## src/rtl/pipe_stage_reg.sv

```systemverilog
// pipe_stage_reg: reusable inter-stage pipeline register carrying a data
// payload and a control bundle under valid/ready handshaking.
//
// Handshake: a transfer in happens on a cycle where in_valid && in_ready; a
// transfer out happens on a cycle where out_valid && out_ready. Neither side
// may make its valid depend on the other side's ready.
//
// Priority: reset, then flush, then normal transfers. Flush empties the stage
// and clears the control bits selected by CTRL_KILL_MASK so a bubble never
// carries an asserted write enable; out_data and the unmasked control bits hold.
//
// Optional feature macro: PIPE_STAGE_REG_SKID_EN
//   defined   : two-entry skid buffer, registered in_ready, occupancy 0..2
//   undefined : single register, combinational in_ready, occupancy 0..1
module pipe_stage_reg #(
  parameter int unsigned              DATA_W         = 96,
  parameter int unsigned              CTRL_W         = 8,
  parameter logic [CTRL_W-1:0]        CTRL_KILL_MASK = {CTRL_W{1'b1}}
) (
  input  logic              clk,
  input  logic              reset,
  input  logic              in_valid,
  output logic              in_ready,
  input  logic [DATA_W-1:0] in_data,
  input  logic [CTRL_W-1:0] in_ctrl,
  input  logic              flush,
  output logic              out_valid,
  input  logic              out_ready,
  output logic [DATA_W-1:0] out_data,
  output logic [CTRL_W-1:0] out_ctrl,
  output logic [1:0]        occupancy
);

  // Control bits that survive a flush or drain.
  localparam logic [CTRL_W-1:0] KEEP_MASK = ~CTRL_KILL_MASK;

  logic              w_xfer_in;
  logic              w_xfer_out;
  logic [DATA_W-1:0] r_out_data;
  logic [CTRL_W-1:0] r_out_ctrl;

  assign out_data = r_out_data;
  assign out_ctrl = r_out_ctrl;

`ifdef PIPE_STAGE_REG_SKID_EN

  // EMPTY: nothing held; ONE: output register only; FULL: output + skid.
  // Encoding doubles as the occupancy count.
  typedef enum logic [1:0] {
    S_EMPTY = 2'd0,
    S_ONE   = 2'd1,
    S_FULL  = 2'd2
  } skid_state_t;

  skid_state_t       r_state;
  skid_state_t       w_state_nxt;
  logic              r_in_ready;
  logic [DATA_W-1:0] r_skid_data;
  logic [CTRL_W-1:0] r_skid_ctrl;
  logic              w_out_valid;
  logic              w_load_out_in;
  logic              w_load_out_skid;
  logic              w_load_skid;
  logic              w_bubble;

  // in_ready comes from a register; reset and flush still gate it at once.
  assign in_ready    = r_in_ready && !reset && !flush;
  assign w_out_valid = (r_state != S_EMPTY);
  assign out_valid   = w_out_valid;
  assign occupancy   = r_state;
  assign w_xfer_in   = in_valid && in_ready;
  assign w_xfer_out  = w_out_valid && out_ready;

  // State register plus registered in_ready (not FULL next cycle).
  always_ff @(posedge clk) begin
    if (reset) begin
      r_state    <= S_EMPTY;
      r_in_ready <= 1'b1;
    end else if (flush) begin
      r_state    <= S_EMPTY;
      r_in_ready <= 1'b1;
    end else begin
      r_state    <= w_state_nxt;
      r_in_ready <= (w_state_nxt != S_FULL);
    end
  end

  // Next-state and datapath load selects from the handshake outcome.
  always_comb begin
    w_state_nxt     = r_state;
    w_load_out_in   = 1'b0;
    w_load_out_skid = 1'b0;
    w_load_skid     = 1'b0;
    w_bubble        = 1'b0;
    unique case (r_state)
      S_EMPTY: begin
        if (w_xfer_in) begin
          w_state_nxt   = S_ONE;
          w_load_out_in = 1'b1;
        end
      end
      S_ONE: begin
        if (w_xfer_in && w_xfer_out) begin
          w_load_out_in = 1'b1;
        end else if (w_xfer_in) begin
          w_state_nxt = S_FULL;
          w_load_skid = 1'b1;
        end else if (w_xfer_out) begin
          w_state_nxt = S_EMPTY;
          w_bubble    = 1'b1;
        end
      end
      S_FULL: begin
        // FULL never accepts input, so only a drain of the output matters.
        if (w_xfer_out) begin
          w_state_nxt     = S_ONE;
          w_load_out_skid = 1'b1;
        end
      end
      default: begin
        w_state_nxt = S_EMPTY;
      end
    endcase
  end

  // Output and skid payload registers.
  always_ff @(posedge clk) begin
    if (reset) begin
      r_out_data  <= '0;
      r_out_ctrl  <= '0;
      r_skid_data <= '0;
      r_skid_ctrl <= '0;
    end else if (flush) begin
      r_out_ctrl <= r_out_ctrl & KEEP_MASK;
    end else begin
      if (w_load_out_in) begin
        r_out_data <= in_data;
        r_out_ctrl <= in_ctrl;
      end else if (w_load_out_skid) begin
        r_out_data <= r_skid_data;
        r_out_ctrl <= r_skid_ctrl;
      end else if (w_bubble) begin
        r_out_ctrl <= r_out_ctrl & KEEP_MASK;
      end
      if (w_load_skid) begin
        r_skid_data <= in_data;
        r_skid_ctrl <= in_ctrl;
      end
    end
  end

`else

  logic r_out_valid;

  // Accept when empty or when the held entry leaves this same cycle.
  assign in_ready   = !reset && !flush && (!r_out_valid || out_ready);
  assign out_valid  = r_out_valid;
  assign occupancy  = {1'b0, r_out_valid};
  assign w_xfer_in  = in_valid && in_ready;
  assign w_xfer_out = r_out_valid && out_ready;

  // Single output register: load on transfer in, bubble on drain.
  always_ff @(posedge clk) begin
    if (reset) begin
      r_out_valid <= 1'b0;
      r_out_data  <= '0;
      r_out_ctrl  <= '0;
    end else if (flush) begin
      r_out_valid <= 1'b0;
      r_out_ctrl  <= r_out_ctrl & KEEP_MASK;
    end else if (w_xfer_in) begin
      r_out_valid <= 1'b1;
      r_out_data  <= in_data;
      r_out_ctrl  <= in_ctrl;
    end else if (w_xfer_out) begin
      r_out_valid <= 1'b0;
      r_out_ctrl  <= r_out_ctrl & KEEP_MASK;
    end
  end

`endif

endmodule
```

## config.mk

```make
export PLATFORM = asap7
export DESIGN_NAME = pipe_stage_reg
export DESIGN_NICKNAME = d
export VERILOG_FILES = /design/src/rtl/pipe_stage_reg.sv
export SDC_FILE = /design/constraint.sdc
export NUM_CORES = 1
export LEC_CHECK = 0
export BUFFER_PORTS_ARGS = -buffer_cell BUFx2_ASAP7_75t_R
export CORE_MARGIN = 1
export CORE_UTILIZATION = 35
export CORNER = TC
export DETAILED_ROUTE_END_ITERATION = 10
export HOLD_SLACK_MARGIN = 6.0
export SLEW_MARGIN = 20
export SYNTH_ARGS = -nofsm -noshare
export SYNTH_HDL_FRONTEND = slang
export SYNTH_SLANG_ARGS = --single-unit
```

## constraint.sdc

```tcl
# times in ps, capacitances in fF
create_clock -name clk -period 230 [get_ports clk]
set_clock_uncertainty 20 [all_clocks]
set_input_delay 46 -clock clk [delete_from_list [all_inputs] [get_ports clk]]
set_output_delay 46 -clock clk [all_outputs]
set_load 1 [all_outputs]
```

* Yosys cells after proc, flatten, opt, wreduce, memory -nomap -nowiden
Cells that the tools add are included.
Word-level totals: bits in registers 105, input bits 109, output and inout port bits 108, logic and storage cells 19
Operators by class: mux-type cells 4, bitwise logic cells 1, reduce and logical (&&, ||, !) cells 11
Operators by type and width (number):
- 8-bit two-way mux | 2
- 1-bit logical AND | 4
- 1-bit zero test | 3
- 1-bit two-way mux | 2
- 2-bit AND reduction | 1
- 2-bit nonzero test | 1
- 2-bit OR reduction | 1
- 1-bit logical OR | 1
- 1-bit NOT | 1

* Depth between registers and ports, before layout
Gate-level depths: netlist of run 1.
word-level depth 5, depth in mapped cells 6, depth with buffers taken out 3

* Worst setup path after synthesis of run 1
OpenSTA, ideal clock, no wires.
kind register -> register, from register r_out_valid, in the netlist out_valid, to register r_out_data[73], in the netlist out_data[73], library setup time 17.1 ps, arrival time 200.2 ps, data required time 192.9 ps, slack -7.3 ps, cell stages (with the launch flop) 7, buffers on the path 3, period minus slack after synthesis 237.3 ps, cell sequence DFFHQNx1 > OR2x2 > BUFx3 > BUFx4f > BUFx3 > AND4x1 > AO21x2
Between the ends: word-level cells in the longest chain between the ends 5
RTL lines:
- start, declared | RTL line 154 | logic r_out_valid;
- start signal, assigned | RTL line 166 | r_out_valid <= 1'b0;
- start signal, assigned | RTL line 170 | r_out_valid <= 1'b0;
- start signal, assigned | RTL line 173 | r_out_valid <= 1'b1;
- 1-bit zero test | RTL line 157 | assign in_ready = !reset && !flush && (!r_out_valid || out_ready);
- 1-bit logical OR | RTL line 157
- 1-bit logical AND | RTL line 157
- 1-bit logical AND | RTL line 160 | assign w_xfer_in = in_valid && in_ready;
- 2-bit AND reduction (no line)
- end signal, assigned | RTL line 174 | r_out_data <= in_data;
- end, declared | RTL line 39 | logic [DATA_W-1:0] r_out_data;
Every way passes these cells. A chain may end at the register's enable or synchronous reset.

* Final worst setup path of run 1
from register r_out_valid, in the netlist out_valid, to output in_ready
Between the ends: word-level cells in the longest chain between the ends 3
RTL lines:
- 1-bit zero test | RTL line 157
- 1-bit logical OR | RTL line 157
- 1-bit logical AND | RTL line 157
- end, declared | RTL line 23 | output logic in_ready,
Every way passes these cells.

==> metrics.yaml, run 1 <==
slowest_stage: "DFFHQNx1"
grtUsagem2: 0.1933
track_usage: 0.09223
status: "finished, violations left"
fin_ws_ps: -46.37
cts.htree.levels: 3
clock_sinks: 105
min-delay-start: "in_ctrl[0]"
yosysWarnings: 1
worst_path_largest_cell_delay_ps: 62
die-area_um2: 257.5
drtAntennaViolNets: 0
synth_area_leaders: "DFFHQNx1 (44%), AND4x1 (14%), NOR2x1 (12%)"
slew_violations: 0
dr_total_vias: 7336
ios: 217
drv_cap: 0
cp.required_ps: 164
clkTransAtPathRegs_ps: 30
finalHoldViolCount: 0
synth_area_um2: 69.08
numPortBuffers: 215
synthDistinctLibCells: 19
synthDominantCellAreaShare: 0.4432
grt-ovfl-total: 0
powerDensity_nw_per_um2: 10610
reg2reg_depth: 8
die_w_um: 16.05
cp-startpoint: "out_valid$_SDFFE_PP0P_"
rsz0062_at_grt: "yes"
wl_um: 2244
setup_viol_count_final: 99
finalCritPeriodShare: 1.202
gp_congestion: 0.5363
dpl-instance-area_um2: 87.13
max-slew-margin-rel: 0.7991
post-route-cell-area_um2: 122.6
fill_cells: 862
routedWlPerCell_um: 1.836
grtUsagem3: 0.1858
multiInputGateArea_um2: 29.35
nets: 1224
failed_checks: "negative setup slack"
dpl.cell_count: 860
min_period_ps: 276.4
drive_gt1_frac: 0.5786
cp_common_cell: "BUFx6f"
route.detailed.drc: 0
core_um2: 192.6
ys_seq_elements: 105
dieHeight_um: 16.05
clockRootBuffer: "BUFx4"
drt-pass1-iter-count: 4
min_to: "out_ctrl[0]$_SDFFE_PP0P_"
min_path_type: "in -> reg"
dp_hpwl_um: 1277
cts_buffer_depth: 2
instances_no_fill: 1222
grt_use_m4: 0.02798
ir_drop_uv: 4937
syn_inst: 572
area_growth_pct: 77.44
ff2ff_setup_slack_ps: -40
crit_path_start_kind: "register"
reg2reg_from: "out_valid$_SDFFE_PP0P_"
tightest_slew_ps: 64.28
viasPerCell: 6.003
n_antenna_cell: 0
worstSetupPathType: "reg -> out"
clk_latency_ps: 66
cts-buffers-inserted: 9
drt_iter0_drc: 114
cp-end-kind: "primary output"
hold_path_depth: 4
start_util: 0.3587
crit_chain: "OR2x6, BUFx6f, AND2x4, BUFx6f"
grt_max_degree: 49
cts_tree: "done"
place_ws_ps: -8.610
worstPathArrival_ps: 210
worst-path-max-fanout: 2
yosysSeqAreaShare: 0.4432
yosysTopAreaCell: "DFFHQNx1"
reg2reg_to: "out_data[65]$_SDFFE_PP0P_"
fmax_mhz: 3618
regArea_um2: 30.62
syn_nets: 681
top_usage_layer: "M2"
grt_pass1_vias: 6714
fp-row-count: 51
grt_pass1_wl_um: 3160
avgSynthCellArea_um2: 0.1208
p_leak_nw: 141.2
==> worst max path at each step <==
| stage | endpoint | slack, ps | cells past startpoint |
|---|---|---|---|
| finish | in_ready | -46 | 4 |
| global route | in_ready | -56 | 4 |
| CTS | in_ready | -49 | 4 |
| detailed placement | out_data[42]$_SDFFE_PP0P_ | -9 | 5 |
| global placement | out_data[44]$_SDFFE_PP0P_ | -7 | 5 |
| floorplan | out_data[62]$_SDFFE_PP0P_ | 0.02 | 6 |
==> flip-flops by register name (all words and copies together), names as in the netlist <==
name and cells:
out_valid 1, out_ctrl 8, out_data 96
==> layer usage <==
layer | vias to the layer above | wire (um) | part of all wire
M1 | 2957 | - | -
M5 | 0 | 136 | 0.061
M2 | 3725 | 806 | 0.36
M3 | 512 | 1103 | 0.49
M4 | 142 | 197 | 0.088
M7 | - | 0 | 0
M6 | 0 | 0 | 0
==> where the power goes <==
part	switching [mW]	internal, mW
Combinational	0.129	0.213
Sequential	0.0170	0.575
Clock	0.191	0.174
==> through the flow <==
step           TNS (ps)  power, mW    util  hold WS, ps
2_1_floorplan         0     0.7329       -        32.95
3_3_place_gp     -414.5     0.8156  0.4524        47.09
3_5_place_dp     -515.5     0.8158  0.4524        47.92
4_1_cts           -2186      1.238  0.5632       -12.12
5_1_grt           -4159      1.333  0.6365        5.579
6_report          -3160      1.300  0.6365        10.76
==> cells in the mapped netlist <==
master,number
AND2x2,2
AND3x2,1
AND4x1,96
AO21x1,60
AO21x2,36
AO32x1,8
AOI22x1,1
BUFx2,43
BUFx3,5
BUFx4f,2
BUFx6f,6
DFFHQNx1,105
INVx1,106
NAND3x2,1
NOR2x1,96
NOR2x2,1
OA21x2,1
OR2x2,1
TIELOx1,1
==> critical path: cells and delay by family, from the launching register on <==
kind | cells | cell delay (ps)
simple gates | 2 | 49
flops | 1 | 62
buf+inv | 2 | 33
==> logic make-up (layout without fill, tap and decap cells) <==
logic type	Yosys count	after routing	synth area share
flops	105	105	0.4432
compound gates	106	106	0.1463
buf+inv	162	710	0.1349
simple gates	198	198	0.2750
other cells	1	1	0.0006332
==> layout make-up <==
cell class,instances,share of cell area
clock inverters,4,0.002736
tie cells,1,0.0003568
clock buffers,12,0.01558
repair buffers,588,0.4298
well taps,102,0.02427
multi-input cells,304,0.2394
inverters,106,0.03806
flip-flops and latches,105,0.2498
==> timing repair <==
item | CTS | global route
hold buffers | 186 | 30
resized for setup | 27 | 157
gates cloned | 3 | 20
endpoints found under the hold margin | 105 | 19
endpoints found under the setup margin | 56 | 201
setup buffers | 42 | 67
pin swaps | 2 | 25
==> layout by cell type (no fill, tap or decap), types with 4 or more instances in the layout <==
master,Yosys,routed
BUFx2,43,330
AO21x1,60,60
DFFHQNx1,105,105
BUFx12f,0,16
BUFx3,5,198
BUFx24,0,4
AO21x2,36,36
BUFx4,0,10
AO32x1,8,8
AND4x1,96,96
BUFx6f,6,39
INVx1,106,105
NOR2x1,96,96
INVx3,0,4
Power figures use the tool's default switching activity.
==> inputs of run 2 (changes only) <==
Settings changed: CTS_BUF_LIST from default to BUFx4_ASAP7_75t_R, REMOVE_ABC_BUFFERS from default to 1.
==> run 2 against run 1 <==
Against the previous run:
- the run still ends with negative setup slack unresolved
- routed wire length decreased by 1.9%
- critical endpoint unchanged
- final cell count decreased by 1.3%
- clock-buffer cell count decreased by 3
- largest cell class unchanged
- critical path type unchanged
- highest routed layer unchanged
- non-clock buffer count decreased by 16
- hold slack got worse by 1.6 ps
- maximum frequency increased by 1.3%
- critical path depth unchanged
- design area decreased by 3.2%
==> metrics.yaml, run 2 (synthesized netlist as in run 1, its figures left out) <==
status: "finished, violations left"
failed_checks: "negative setup slack"
clkTransAtPathRegs_ps: 31
area_growth_pct: 71.78
largest_reg_flops: 96
track_usage: 0.09349
clock_sinks: 105
p_int_uw: 863.2
tightest_slew_ps: 102.7
finalCritPeriodShare: 1.186
dp_hpwl_um: 1300
worst-path-max-fanout: 2
p_leak_nw: 132.2
crit_path_start_kind: "register"
drive_gt1_frac: 0.5725
dr_total_vias: 7281
min_path_type: "in -> reg"
setup_viol_count_final: 109
cts_buffer_depth: 2
min-delay-start: "in_data[35]"
p_sw_uw: 337.2
dpl-instance-area_um2: 87.10
fin_ws_ps: -42.83
grt_max_degree: 50
worstSetupPathType: "reg -> out"
die_w_um: 16.05
layout_common_cells: "BUFx2 (332), BUFx3 (190), INVx1 (105), DFFHQNx1 (105)"
nets: 1208
rsz0062_at_grt: "yes"
drt-pass1-iter-count: 3
p_clk_frac: 0.232
wl_um: 2201
finalHoldViolCount: 0
gp_congestion: 0.5680
powerDensity_nw_per_um2: 10120
reg2reg_from: "out_valid$_SDFFE_PP0P_"
post-route-cell-area_um2: 118.7
die-area_um2: 257.5
power_frac_comb: 0.274
core_um2: 192.6
worstPathArrival_ps: 207
numPortBuffers: 215
drv_cap: 0
cp-startpoint: "out_valid$_SDFFE_PP0P_"
fp-row-count: 51
grt_pass1_wl_um: 3190
fmax_mhz: 3665
grt-ovfl-total: 0
switching_share: 0.2809
place_ws_ps: -13.58
grt_pass1_vias: 6773
hold_slack_ps: 9.191
post-route-util: 0.6162
route.detailed.drc: 0
n_antenna_cell: 0
dieHeight_um: 16.05
drt_iter0_drc: 88
viasPerCell: 6.037
cts-buffers-inserted: 9
drtAntennaViolNets: 0
slew_violations: 0
cts_tree: "done"
ir_drop_uv: 3712
min_period_ps: 272.8
cp.required_ps: 164
max-slew-margin-rel: 0.6789
clk_latency_ps: 66
clockRootBuffer: "BUFx4"
power_frac_seq: 0.494
routedWlPerCell_um: 1.825
total_power_mw: 1.201
ios: 217
final_common_cell: "BUFx2"
start_util: 0.3587
cp-end-kind: "primary output"
cts.htree.levels: 3
[run 2: cell count changes in the layout (fill, tap and decap cells not counted), moves of 2 or more]
cell     delta
BUFx3       -8
BUFx6f      -5
BUFx24      -4
INVx2       +4
BUFx12f     -3
INVx3       -3
BUFx2       +2
[run 2: through the flow]
stage | setup TNS, ps | instances
global route | -3104 | 1206
CTS | -919.1 | 1111
floorplan | -20803 | 516
global placement | -620.7 | 865
detailed placement | -669.2 | 865
finish | -2195 | 1206
[run 2: timing repair]
item / 4_1_cts / 5_1_grt
gates resized for setup: 37 / 133
hold buffers: 186 / 28
setup buffers: 41 / 54
pin swaps: 1 / 25
setup endpoints to repair: 77 / 202
gates cloned: 3 / 13
endpoints found under the hold margin: 104 / 19
[run 2: cell type report]
class / instances / area [um^2]
Clock buffer: 9 / 0.9185
Clock inverter: 7 / 0.5686
Fill cell: 941 / 73.92
Inverter: 106 / 4.666
Multi-Input combinational cell: 304 / 29.26
Sequential cell: 105 / 30.62
Tap cell: 102 / 2.974
Tie cell: 1 / 0.04374
Timing Repair Buffer: 572 / 49.62
[run 2: worst paths after layout]
check,to,slack [ps],depth (start not counted)
setup reg to reg,out_data[35]$_SDFFE_PP0P_,-29,6
setup / recovery,in_ready,-43,4
hold / removal,out_data[35]$_SDFFE_PP0P_,9,4
hold reg to reg,out_ctrl[6]$_SDFFE_PP0P_,48,2
[run 2: power groups by stage]
stage	clock network, mW	logic [mW]	registers [mW]
2_1_floorplan	0	0.0836	0.617
3_3_place_gp	0	0.194	0.619
3_5_place_dp	0	0.195	0.619
4_1_cts	0.280	0.273	0.594
5_1_grt	0.295	0.342	0.594
6_report	0.278	0.329	0.593
[run 2: routing by layer]
| metal | vias to the layer above | GRT usage | wire, um |
|---|---|---|---|
| M1 | 2925 | - | - |
| M2 | 3725 | 0.2018 | 810 |
| M3 | 510 | 0.1814 | 1043 |
| M4 | 121 | 0.03690 | 233 |
| M5 | 0 | 0.03751 | 114 |
| M6 | 0 | 0 | 0 |
| M7 | - | 0 | 0 |
[run 2: critical path, cell delays in order, from the launching register on]
cell and delay (ps):
DFFHQNx1 57, OR2x2 29, BUFx6f 19, AND2x4 19
BUFx6f 15
==> inputs of run 3 (changes only) <==
Settings changed: CTS_BUF_LIST BUFx4_ASAP7_75t_R to default, SKIP_CTS_REPAIR_TIMING from default to 1.
==> run 3 against run 2 <==
Against the previous run:
- the flow finishes with violations (negative hold slack, negative setup slack)
- design area decreased by 5.2%
- non-clock buffer count down 56
- critical path depth stayed put
- hold slack lost 19 ps
- sequential share of layout area is 1.4 points higher
- maximum frequency shrank 4.0%
- clock-buffer cell count up 4
- flip-flop and latch count stayed put
- power up 2.4%
- die area did not move
- via count shrank 4.3%
- critical path type unchanged
- highest routed layer unchanged
==> metrics.yaml, run 3 (synthesized netlist as in run 1, its figures left out) <==
status: "finished, violations left"
failed_checks: "negative hold slack, negative setup slack"
final_common_cell: "BUFx2"
min_period_ps: 284.3
routedWlPerCell_um: 1.793
grt_pass1_vias: 5519
area_growth_pct: 62.90
die-area_um2: 257.5
p_leak_nw: 120.0
cts_buffer_depth: 2
dieHeight_um: 16.05
clock_sinks: 105
finalHoldViolCount: 8
wl_um: 2062
gp_congestion: 0.5680
worstPathArrival_ps: 218
track_usage: 0.08138
clockRootBuffer: "BUFx4"
fin_ws_ps: -54.32
grt-ovfl-total: 0
layout_common_cells: "BUFx2 (312), BUFx3 (176), INVx1 (105), DFFHQNx1 (105)"
drtAntennaViolNets: 0
hold_slack_ps: -9.920
min_path_type: "in -> reg"
start_util: 0.3587
cts.htree.levels: 3
crit_path_start_kind: "register"
grt_max_degree: 50
cts_tree: "done"
clkTransAtPathRegs_ps: 32
cp.required_ps: 164
numPortBuffers: 215
fp-row-count: 51
setup_tns_ps: -441.0
grt_pass1_wl_um: 2741
max-slew-margin-rel: 0.7259
fmax_mhz: 3517
drt-m2-wl_um: 753
largest_reg_flops: 96
core_um2: 192.6
rsz0062_at_grt: "yes"
cp-end-kind: "primary output"
total_power_mw: 1.229
dp_hpwl_um: 1300
clk_latency_ps: 66
route.detailed.drc: 0
wl_m3_um: 983
powerDensity_nw_per_um2: 10920
drt-pass1-iter-count: 3
dr_total_vias: 6969
worst-path-max-fanout: 5
tightest_slew_ps: 87.71
dr_wl_m4_um: 219
die_w_um: 16.05
slew_violations: 0
finalCritPeriodShare: 1.236
n_antenna_cell: 0
nets: 1152
ir_drop_uv: 3946
drt_iter0_drc: 109
fill_cells: 981
worstSetupPathType: "reg -> out"
ios: 217
setup_viol_count_final: 61
cts-buffers-inserted: 9
drv_cap: 0
drive_gt1_frac: 0.5496
viasPerCell: 6.060
==> run 3: changes by cell type in the layout (fill, tap and decap cells not counted) <==
cell     delta
BUFx2      -20
BUFx3      -14
BUFx6f     -14
BUFx12f     -8
BUFx10      +4
INVx2       -4
INVx3       -1
INVx4       +1
OR2x2       -1
OR2x6       +1
==> run 3: power breakdown <==
group | internal [mW] | switching [mW] | total, mW
Combinational | 0.181 | 0.119 | 0.300
Sequential | 0.575 | 0.0177 | 0.593
Clock | 0.143 | 0.193 | 0.336
==> run 3: through the flow <==
step / cells / setup slack, ps / hold slack [ps] / util / cell area [um^2]
6_report: 1150 / -54.32 / -9.920 / 0.5843 / 112.5
5_1_grt: 1150 / -63.55 / -13.33 / 0.5843 / 112.5
4_1_cts: 881 / -76.18 / -28.92 / 0.4626 / 89.08
3_5_place_dp: 865 / -13.58 / 47.91 / 0.4523 / 87.10
3_3_place_gp: 865 / -10.66 / 47.06 / 0.4523 / 87.10
2_1_floorplan: 516 / -212.1 / 32.95 / - / 64.40
==> run 3: worst max-delay path, stage by stage (launching register included) <==
cell      delay, ps
DFFHQNx1         61
OR2x6            34
BUFx6f           20
AND2x4           20
BUFx6f           15
==> run 3: final timing paths <==
check,startpoint,end,slack (ps),cells past startpoint
max reg2reg,out_valid$_SDFFE_PP0P_,out_data[65]$_SDFFE_PP0P_,-15,7
max,out_valid$_SDFFE_PP0P_,in_ready,-54,4
min,in_data[72],out_data[72]$_SDFFE_PP0P_,-10,3
min reg2reg,out_ctrl[3]$_SDFFE_PP0P_,out_ctrl[3]$_SDFFE_PP0P_,48,2
==> run 3: cell type report <==
class                           count  area (um^2)  area share
Inverter                          106        4.680     0.04159
Tie cell                            1      0.04374   0.0003887
Sequential cell                   105        30.62      0.2721
Tap cell                          102        2.974     0.02643
Multi-Input combinational cell    304        29.35      0.2608
Timing Repair Buffer              516        42.88      0.3811
Clock buffer                       13        1.648     0.01464
Clock inverter                      3       0.3353    0.002980
==> run 3: layer usage <==
layer,share of wire,GRT usage,vias up
M2,0.37,0.1866,3565
M3,0.48,0.1396,473
M7,0,0,-
M5,0.051,0.03955,0
M1,-,-,2813
M4,0.11,0.03735,118
M6,0,0,0
